File: src/rtl/muldiv_pkg.sv
// muldiv_pkg: op encodings, FSM states and magnitude helper for alu_muldiv
package muldiv_pkg;
  localparam logic [2:0] OP_MULTU = 3'b000;
  localparam logic [2:0] OP_MULT  = 3'b001;
  localparam logic [2:0] OP_DIVU  = 3'b010;
  localparam logic [2:0] OP_DIV   = 3'b011;
  localparam logic [2:0] OP_MTHI  = 3'b100;
  localparam logic [2:0] OP_MTLO  = 3'b101;
  typedef enum logic [1:0] {S_IDLE, S_CALC, S_FIX, S_DONE} state_t;
  // Two's-complement negation modulo 2^64; callers keep the low WIDTH bits, so the
  // most-negative value maps to 2^(WIDTH-1).
  function automatic logic [63:0] abs_mag(input logic [63:0] v, input logic neg);
    return neg ? -v : v;
  endfunction
endpackage

File: src/rtl/muldiv_step.sv
// muldiv_step: one radix-2 multiply (shift-add) or restoring divide iteration
// Divide path present only with ALU_MULDIV_DIV_EN defined.
module muldiv_step #(parameter int WIDTH = 32) (
  input  logic [2*WIDTH-1:0] acc,
  input  logic [WIDTH-1:0]   opnd,
  input  logic               mode,
  output logic [2*WIDTH-1:0] nxt
);
  logic [WIDTH:0] sum;
  logic [2*WIDTH-1:0] mul_nxt;
  assign sum = {1'b0, acc[2*WIDTH-1:WIDTH]} + (acc[0] ? {1'b0, opnd} : '0);
  assign mul_nxt = {sum, acc[WIDTH-1:1]};
`ifdef ALU_MULDIV_DIV_EN
  logic [WIDTH:0] t;
  logic [WIDTH-1:0] d;
  logic ge;
  assign t = acc[2*WIDTH-1:WIDTH-1];
  assign ge = t >= {1'b0, opnd};
  assign d = t[WIDTH-1:0] - opnd;
  assign nxt = mode ? {ge ? d : t[WIDTH-1:0], acc[WIDTH-2:0], ge} : mul_nxt;
`else
  assign nxt = mode ? acc : mul_nxt;
`endif
endmodule

File: src/rtl/alu_muldiv.sv
// alu_muldiv: iterative MULT/MULTU/DIV/DIVU/MTHI/MTLO unit with HI/LO registers
// ALU_MULDIV_DIV_EN enables the divider; otherwise DIV/DIVU report err like reserved ops.
module alu_muldiv import muldiv_pkg::*; #(
  parameter int WIDTH = 32,
  parameter int CNT_W = $clog2(WIDTH) + 1
) (
  input  logic             clk,
  input  logic             rst_n,
  input  logic             start,
  input  logic [2:0]       op,
  input  logic [WIDTH-1:0] a,
  input  logic [WIDTH-1:0] b,
  output logic             busy,
  output logic             done,
  output logic [WIDTH-1:0] hi,
  output logic [WIDTH-1:0] lo,
  output logic             div0,
  output logic             err
);
  state_t state;
  logic [CNT_W-1:0] cnt;
  logic [2*WIDTH-1:0] acc, nxt, prod;
  logic [WIDTH-1:0] opnd, ma, mb, quo, rem;
  logic dv, zf, quick, neg_q, neg_r, go, is_mul, is_div;
  assign go = start & (state == S_IDLE | state == S_DONE);
  assign is_mul = op == OP_MULTU | op == OP_MULT;
`ifdef ALU_MULDIV_DIV_EN
  assign is_div = op == OP_DIVU | op == OP_DIV;
`else
  assign is_div = 1'b0;
`endif
  assign ma = WIDTH'(abs_mag(64'(a), op[0] & a[WIDTH-1]));
  assign mb = WIDTH'(abs_mag(64'(b), op[0] & b[WIDTH-1]));
  assign prod = neg_q ? -acc : acc;
  assign quo = neg_q ? -acc[WIDTH-1:0] : acc[WIDTH-1:0];
  assign rem = neg_r ? -acc[2*WIDTH-1:WIDTH] : acc[2*WIDTH-1:WIDTH];
  // quick marks the one-cycle MTHI/MTLO/reserved path, which is never reported as busy
  assign busy = state == S_CALC | (state == S_FIX & ~quick);
  assign done = state == S_DONE;
  muldiv_step #(.WIDTH(WIDTH)) u_step (.acc(acc), .opnd(opnd), .mode(dv), .nxt(nxt));
  always_ff @(posedge clk) begin
    if (!rst_n) begin
      state <= S_IDLE;
      cnt <= '0;
      acc <= '0;
      opnd <= '0;
      {dv, zf, quick, neg_q, neg_r} <= '0;
      hi <= '0;
      lo <= '0;
      div0 <= 1'b0;
      err <= 1'b0;
    end else if (go) begin
      cnt <= '0;
      quick <= ~(is_mul | is_div);
      div0 <= is_div & ~|b;
      err <= ~(is_mul | is_div | op == OP_MTHI | op == OP_MTLO);
      state <= (is_mul | is_div) ? S_CALC : S_FIX;
      if (is_mul | is_div) begin
        dv <= is_div;
        zf <= is_div & ~|b;
        neg_q <= op[0] & (a[WIDTH-1] ^ b[WIDTH-1]);
        neg_r <= op[0] & a[WIDTH-1];
        opnd <= is_div ? mb : ma;
        acc <= {{WIDTH{1'b0}}, is_div ? (~|b ? a : ma) : mb};
      end
      if (op == OP_MTHI) hi <= a;
      if (op == OP_MTLO) lo <= a;
    end else if (state == S_CALC) begin
      cnt <= cnt + CNT_W'(1);
      if (!zf) acc <= nxt;
      if (zf || cnt == CNT_W'(WIDTH - 1)) state <= S_FIX;
    end else if (state == S_FIX) begin
      state <= S_DONE;
      if (!quick) begin
        hi <= zf ? acc[WIDTH-1:0] : dv ? rem : prod[2*WIDTH-1:WIDTH];
        lo <= zf ? '1 : dv ? quo : prod[WIDTH-1:0];
      end
    end else if (state == S_DONE) begin
      state <= S_IDLE;
    end
  end
endmodule

File: config.mk
export PLATFORM = ihp-sg13g2
export DESIGN_NAME = alu_muldiv
export DESIGN_NICKNAME = d
export VERILOG_FILES = /design/src/rtl/muldiv_pkg.sv /design/src/rtl/muldiv_step.sv /design/src/rtl/alu_muldiv.sv
export SDC_FILE = /design/constraint.sdc
export NUM_CORES = 1
export LEC_CHECK = 0
export ABC_AREA = 0
export BUFFER_PORTS_ARGS = -buffer_cell sg13g2_buf_4
export CORE_ASPECT_RATIO = 1.5
export CORE_UTILIZATION = 65
export DETAILED_ROUTE_END_ITERATION = 8
export GPL_ROUTABILITY_DRIVEN = 0
export PLACE_DENSITY = 0.86
export RECOVER_POWER = 25
export SYNTH_ARGS = -nofsm -noshare
export SYNTH_HDL_FRONTEND = slang
export SYNTH_SLANG_ARGS = --single-unit
export TNS_END_PERCENT = 50
File: constraint.sdc
create_clock -name clk -period 4 [get_ports clk]
set_input_delay 0.2 -clock clk [delete_from_list [all_inputs] [get_ports clk]]
set_output_delay 0.2 -clock clk [all_outputs]
set_load 0.1 [all_outputs]
Word-level counts from Yosys, hierarchy flattened
Index checks and enable logic that the tools add are counted.

word-level totals
  bits in registers = 171
  output and inout bits = 68
  bits of input ports = 70

operators by class
  equal/unequal tests = 13
  reductions and logical operators = 11
  bitwise logic cells = 15
  add/sub/neg operators = 5
  multiplexer cells = 23

operator list
  operator             count
  $mux 32              13
  $mux 64              4
  $neg 32->32          2
  $neg 64->64          1
  $add 32x33->33       1
  $mux 2               6
  $ne 2x1->1 const B   4
  $reduce_and 4->1     2
  $add 6x1->6 const B  1
  $eq 3x3->1 const B   2
  $eq 6x5->1 const B   1
  $reduce_and 2->1     3
  $and 1x1->1          5
  $or 1x1->1           5
  $eq 2x2->1 const B   2
  $not 1->1            4
  $reduce_bool 2->1    2
  $reduce_bool 4->1    1
  $eq 3x1->1 const B   1
  $logic_not 3->1      1
  $ne 3x2->1 const B   1
  $eq 2x1->1 const B   1
  $logic_not 2->1      1
  $ne 2x2->1 const B   1
  2 further kinds      2

Depth between registers and ports, before layout
Gate-level depths: netlist (run 1).

  depth after elaboration = 6
  depth in mapped cells = 16
  mapped depth without buffers = 11

Cells and area by module
From an unflattened synthesis (run 1), not the netlist that was laid out.

unflattened totals
  cells, all modules = 2,159
  area total of the unflattened synthesis = 27,699.8 sq um

modules (own cells, without submodules)
  module       sequential area each (sq um)  cells an instance  times used  area each (sq um)
  alu_muldiv   8,377.1                       1,468              1           20,728.0
  muldiv_step  0.0                           691                1           6,971.8

Worst setup path before layout (run 1)
No wires, ideal clock.

  kind = flip-flop to flip-flop
  start point = register acc[0]
  end point = register lo[26]
  setup slack = 2.017 ns
  data required time = 3.874 ns
  arrival = 1.857 ns
  clock period less this slack = 1.983 ns
  cell stages (with the launch flop) = 17
  buffers on the path = 5
  cell sequence = dfrbpq_1 > buf_8 > or4_1 > buf_4 > nor4_2 > nand4_1 > buf_2 > nand2b_2 > nand2b_1 > or2_1 > buf_4 > or3_1 > buf_2 > or2_1 > o21ai_1 > xor2_1 > o21ai_1

between the ends
  cells in the longest elaborated chain, start to end = 6

ends and longest elaborated chain
  what                    line              source
  start, declared         alu_muldiv.sv:22  logic [2*WIDTH-1:0] acc, nxt, prod;
  start signal, assigned  alu_muldiv.sv:64  acc <= {{WIDTH{1'b0}}, is_div ? (~|b ? a : ma) : mb};
  start signal, assigned  alu_muldiv.sv:70  if (!zf) acc <= nxt;
  $neg 64->64             alu_muldiv.sv:34  assign prod = neg_q ? -acc : acc;
  $mux 64                 alu_muldiv.sv:34
  $mux 32                 alu_muldiv.sv:74  if (!quick) begin
  $mux 32                 alu_muldiv.sv:72  end else if (state == S_FIX) begin
  $mux 32                 alu_muldiv.sv:68  end else if (state == S_CALC) begin
  $mux 32                 alu_muldiv.sv:52  end else if (go) begin
  end signal, assigned    alu_muldiv.sv:76  lo <= zf ? '1 : dv ? quo : prod[WIDTH-1:0];
  end, declared           alu_muldiv.sv:16  output logic [WIDTH-1:0] lo,

Every way passes these cells. The select of a mux whose other input is x is not followed.
A chain may end at the register's enable or synchronous reset.

Final worst setup path (run 1)
  start point = register acc[0]
  end point = register acc[61]

between the ends
  cells in the longest elaborated chain, start to end = 4

ends and longest elaborated chain
  what            line               source
  $mux 32         muldiv_step.sv:11  assign sum = {1'b0, acc[2*WIDTH-1:WIDTH]} + (acc[0] ? {1'b0, opnd} : '0);
  $add 32x33->33  muldiv_step.sv:11
  $mux 64         alu_muldiv.sv:68
  $mux 64         alu_muldiv.sv:52

Every way passes these cells. The select of a mux whose other input is x is not followed.

==> results_dict.tcl, run 1 <==
set metrics [dict create \
    num_rows 62 \
    drv_slew 0 \
    maxSlewHeadroom_pct 78.1 \
    violations "fanout limit" \
    grt_max_degree 17 \
    worstHoldPathCells 3 \
    area_growth_pct 13.6 \
    synth_ff_type "dfrbpq_1" \
    yosys_register_bits 171 \
    grt_use_metal3_pct 18.8 \
    vias_per_cell 6.47 \
    die_h_um 274 \
    yosys_warnings 1 \
    cp_max_fo 8 \
    synth_area_leader_cell "dfrbpq_1" \
    die-area_mm2 0.0534 \
    maxCapViolCount 0 \
    r2r_start "acc[0]" \
    startpoint_type "flop" \
    vias 14015 \
    die_w_um 195 \
    synth_xor_xnor_area_share_pct 10.9 \
    cpPeakStageDelay_ns 0.32 \
    wl_per_cell_um 27.5 \
    seq_area_frac_synth_pct 33.8 \
    numClockSinks 171 \
    syn_area_mm2 0.0248 \
    cp_slowest_cell "a221oi_1" \
    drv_fanout 1 \
    hold_start "a[31]" \
    crit_required_ns 4.24 \
    fillers 1782 \
    core_mm2 0.0372 \
    status "complete, but fails checks" \
    clk_pin_slew_ns 0.03 \
    power.density_mw_per_mm2 186 \
    root_buffer "buf_8" \
    insertion_delay_ns 0.38 \
    grt_first_pass_wirelength_um 91200 \
    antenna_left 0 \
    synth_mux_area_share_pct 0.439 \
    grt_overflow 0 \
    netlist.area_leader.share_pct 33.8 \
    routed_wl_um 59600 \
    crit_chain "buf_1, buf_1, buf_1, a21oi_1, nor4_1, a21oi_1, o21ai_1, a221oi_1, nor3_2, o21ai_1, a221oi_1, or3_1, a21oi_1, nand3b_1" \
    regArea_mm2 0.00838 \
    ys_top_cells_by_area "dfrbpq_1, o21ai_1, nand2_1, xnor2_1, buf_1" \
    critical_path_class "reg -> reg" \
    layout_common_cells "nand2_1, o21ai_1, buf_1" \
    skew_ns 0.00913 \
    ys_types 37 \
    max-vdd-ir-drop_v 0.00926 \
    min_to "opnd[31]" \
    multi_input_area_mm2 0.0139 \
    leakagePower_nw 714 \
    io_buffers 136 \
    use_metal4_pct 3.32 \
    fin_setup_tns_ns 0 \
    drc 0 \
    htreeDepth 5 \
    clock_path_buffers 3 \
    rsz0062_at_grt "false" \
    diodes 0 \
    drt_pass1_iterations 5 \
    finalHoldViolations 0 \
    dr.first_iter.drc_count 1364 \
    rr_worst_depth 14 \
    nets 2228 \
    cts_tree "done" \
    top_usage_layer "Metal2" \
    fin_crit_sh_pct 68.9 \
    drive_above_1_share_pct 6.46 \
    placedCellCount 2105 \
    arrival_ns 3.00 \
    dp_hpwl_um 47700 \
    fmax_mhz 363 \
    synth.avg_cell_area_um2 13.1 \
    start_util_pct 66.6 \
    syn_inst 1892 \
    final.min_clock_period_ns 2.76 \
    regToRegEndpoint "acc[61]" \
    reg2reg_slack_ns 1.24 \
    final_common_cell "nand2_1" \
    setup-violations-final 0 \
    yosys.area_share.simple_pct 26.9 \
    synth_comb_area_leader "simple AND/OR/NAND/NOR gates" \
    grt_pass1_vias 13116 \
    worstMarginPinSlew_ns 0.548 \
    endpoint_kind "flop" \
    io_pins 138 \
    cts_made_buffers 49 \
    taps 0 \
    synth_compound_gate_area_share_pct 17.9 \
    antenna_found_initial 0 \
    final_cells 2167 \
    gr-usage-metal2_pct 39.2 \
    groute.usage.overall_pct 14.7 \
    hp-class "in -> reg" \
]
-- report_power, final --
part	total (mW)	internal, mW	switching [mW]
Sequential	2.50	2.44	0.0615
Combinational	0.965	0.294	0.671
Clock	1.78	1.20	0.583
Total	5.24	3.93	1.32
-- per-stage QoR --
stage / hold slack (ns) / utilization (%) / setup slack (ns) / power [mW] / area (um2)
finish: 0.0582 / 75.7 / 1.24 / 5.24 / 28200
global route: 0.0375 / 75.7 / 1.06 / 5.42 / 28200
floorplan: 0.287 / - / 2.02 / 3.23 / 26000
global placement: 0.288 / 72.6 / 1.45 / 3.46 / 27000
detailed placement: 0.294 / 72.6 / 1.38 / 3.48 / 27000
CTS: 0.00599 / 76.8 / 1.33 / 5.26 / 28600
-- what timing repair did --
| action | 4_1_cts | 5_1_grt |
|---|---|---|
| gates resized for setup | 0 | 0 |
| hold buffers | 1 | 1 |
| setup buffers | 0 | 0 |
| setup endpoints to repair | 0 | 0 |
| hold endpoints to repair | 2 | 1 |
-- worst max-delay path, delay by kind of cell, from the launching register on --
family	cells	cell delay [ns]
simple gates	4	0.71
buf+inv	3	0.53
compound gates	7	1.16
flops	1	0.21
-- final cells by class --
| type | instances | share of cell area (%) |
|---|---|---|
| timing repair buffer | 302 | 9.82 |
| multi-input combinational | 1410 | 49.5 |
| clock inverter | 11 | 0.212 |
| inverter | 52 | 1.00 |
| clock buffer | 49 | 5.34 |
| sequential | 171 | 29.7 |
| tie | 172 | 4.43 |
-- flip-flops by register name, indices dropped and copies added, names as in the netlist --
register,cells
opnd,32
hi,32
neg_q,1
state,2
acc,64
cnt,6
quick,1
err,1
lo,32
-- worst max path at each step --
stage          slack (ns)    from  endpoint  cells after the start
2_1_floorplan        2.02  acc[0]    lo[26]                     16
3_5_place_dp         1.38  acc[0]   acc[61]                     14
6_report             1.24  acc[0]   acc[61]                     14
5_1_grt              1.06  acc[0]   acc[61]                     14
4_1_cts              1.33  acc[0]   acc[61]                     14
3_3_place_gp         1.45  acc[0]   acc[63]                     14
-- cells by family (layout without fill, tap and decap cells) --
family | after synthesis | count (layout)
compound gates | 446 | 446
xor+xnor | 186 | 186
buf+inv | 309 | 414
flops | 171 | 171
mux | 6 | 6
other cells | 2 | 172
simple gates | 772 | 772
-- cell usage after synthesis, types with 3 or more instances --
cell,number
and2_1,83
and3_1,16
nor3_1,35
o21ai_1,223
nand3b_1,11
nand2_1,253
a21o_1,15
or4_1,8
nor4_1,14
a221oi_1,50
buf_2,33
xor2_1,80
buf_4,16
nand4_1,15
nand2b_1,22
buf_8,7
nand3_1,53
mux2_1,6
xnor2_1,106
or3_1,11
a22oi_1,39
dfrbpq_1,171
buf_1,200
nor2_1,125
inv_1,52
and4_1,3
or2_1,27
nor2b_1,83
nor4_2,7
a21oi_1,118
-- routing by layer --
metal | vias to the layer above | share of wire (%) | wire [um]
Metal3 | 892 | 37 | 21800
Metal5 | - | 0.39 | 235
Metal4 | 24 | 14 | 8250
Metal1 | 6789 | - | -
Metal2 | 6310 | 49 | 29300
(Power assumes the default switching activity.)
==> run 2: changes to the inputs <==
- CORE_UTILIZATION: 65 -> 62
- PLACE_DENSITY: 0.86 -> 0.83
- clock period: 4 -> 2.9 ns (I/O delays scaled with it)
==> run 2 against run 1 <==
Effect of this change:
- first-iteration DRC count fell by 5.8%
- critical path type unchanged
- wire length increased by 1.8%
- worst setup slack got worse by 0.84 ns
- the flow still finishes with violations (fanout limit)
- critical endpoint is now acc[63]
- critical path depth fell by 1
- highest routed layer unchanged
- sequential share of layout area decreased by 0.12 points
==> results_dict.tcl, run 2 (synthesis results as in run 1) <==
set metrics [dict create \
    status "complete, but fails checks" \
    violations "fanout limit" \
    cts_hold_buffers 3 \
    antenna_left 0 \
    die_w_um 198 \
    groute.usage.overall_pct 14.4 \
    power.density_mw_per_mm2 257 \
    io_buffers 136 \
    switching_share_pct 25.3 \
    final.min_clock_period_ns 2.50 \
    grt_overflow 0 \
    skew_ns 0.00818 \
    fillers 1961 \
    r2r_start "acc[0]" \
    p_int_mw 5.43 \
    start_util_pct 63.0 \
    fin_crit_sh_pct 86.1 \
    taps 0 \
    max-vdd-ir-drop_v 0.00732 \
    power.switching_mw 1.84 \
    crit_required_ns 3.16 \
    insertion_delay_ns 0.38 \
    largest_register_ffs 64 \
    leakagePower_nw 836 \
    drive_above_1_share_pct 6.65 \
    cts_setup_buffers 0 \
    min_to "acc[31]" \
    startpoint_type "flop" \
    final_cells 2179 \
    maxCapViolCount 0 \
    die-area_mm2 0.0555 \
    drc 0 \
    cts_tree "done" \
    arrival_ns 2.75 \
    nets 2240 \
    layout_common_cells "nand2_1, buf_1, o21ai_1" \
    p_seq_share_pct 47.4 \
    final_common_cell "nand2_1" \
    die_h_um 280 \
    setup-violations-final 0 \
    grt_max_degree 17 \
    core_mm2 0.0394 \
    finalHoldViolations 0 \
    grt_first_pass_wirelength_um 91200 \
    dp_hpwl_um 48700 \
    numClockSinks 171 \
    startpoint "acc[0]" \
    drt_pass1_iterations 5 \
    cp_slowest_cell "a221oi_1" \
    dr.first_iter.drc_count 1285 \
    drv_slew 0 \
    routed_wl_um 60700 \
    placedCellCount 2116 \
    top_register "acc" \
    hp-class "in -> reg" \
    path_common_cell "o21ai_1" \
    crit_chain "buf_2, buf_1, a21oi_1, nor4_1, a21oi_1, o21ai_1, a221oi_1, nor3_2, o21ai_1, a221oi_1, o21ai_1, and3_1, a21oi_2" \
    grt_pass1_vias 12859 \
    endpoint_kind "flop" \
    cp_max_fo 8 \
    root_buffer "buf_8" \
    reg2reg_slack_ns 0.40 \
    critical_path_class "reg -> reg" \
    antenna_found_initial 0 \
    cts_made_buffers 49 \
    vias 14213 \
    regToRegEndpoint "acc[63]" \
    worstHoldPathCells 4 \
    regArea_mm2 0.00838 \
    holdWs_ns 0.0472 \
    area_growth_pct 14.1 \
    cpPeakStageDelay_ns 0.30 \
    finish.utilization_pct 71.9 \
    p_clk_share_pct 33.9 \
    fmax_mhz 401 \
    p_comb_share_pct 18.7 \
    num_rows 64 \
    hold_start "b[30]" \
    multi_input_area_mm2 0.0139 \
    htreeDepth 5 \
    drv_fanout 1 \
    rsz0062_at_grt "false" \
    wl_per_cell_um 27.8 \
    io_pins 138 \
    cts_resized 0 \
    diodes 0 \
    maxSlewHeadroom_pct 75.7 \
    clk_pin_slew_ns 0.03 \
    clock_path_buffers 3 \
    vias_per_cell 6.52 \
    worstMarginPinSlew_ns 0.609 \
    rr_worst_depth 13 \
    fin_setup_tns_ns 0 \
]
## run 2: cell count changes in the layout (fill, tap and decap cells not counted), sizes merged
cell	change
dlygate4sd3	+1
buf	+11
## run 2: through the flow
stage / area (um2) / power [mW] / setup WS, ns
2_1_floorplan: 26000 / 4.45 / 0.917
3_3_place_gp: 27100 / 4.80 / 0.595
3_5_place_dp: 27100 / 4.83 / 0.549
4_1_cts: 28700 / 7.28 / 0.496
5_1_grt: 28300 / 7.49 / 0.240
6_report: 28300 / 7.26 / 0.404
## run 2: power groups by stage
stage	sequential [mW]	clock, mW	combinational [mW]
floorplan	3.62	0	0.829
global placement	3.47	0	1.33
detailed placement	3.47	0	1.36
CTS	3.45	2.46	1.37
global route	3.45	2.57	1.46
finish	3.44	2.46	1.36
## run 2: how the worst max path moves through the flow
| stage | depth (start not counted) | slack [ns] | to |
|---|---|---|---|
| after floorplan | 16 | 0.92 | lo[26] |
| after global placement | 14 | 0.59 | acc[62] |
| after detailed placement | 14 | 0.55 | acc[62] |
| after CTS | 13 | 0.50 | acc[63] |
| after global routing | 16 | 0.24 | acc[62] |
| final | 13 | 0.40 | acc[63] |
## run 2: layout make-up
cell class / count / share of cell area [%]
tie: 172 / 4.41
sequential: 171 / 29.6
inverter: 52 / 1.00
multi-input combinational: 1410 / 49.3
timing repair buffer: 314 / 10.2
clock buffer: 49 / 5.31
clock inverter: 11 / 0.212
## run 2: metal layers
metal / global-route usage [%] / share of wire [%] / wire [um]
Metal2: 39.2 / 50 / 30200
Metal3: 18.2 / 37 / 22300
Metal4: 2.96 / 14 / 8190
Metal5: 0 / 0.071 / 43
## run 2: worst max-delay path, delay by kind of cell (launching register included)
| kind | cells | cell delay [ns] |
|---|---|---|
| flip-flops | 1 | 0.19 |
| AND/OR/NAND/NOR | 3 | 0.51 |
| AO/OA/AOI/OAI | 8 | 1.36 |
| buffers and inverters | 2 | 0.31 |
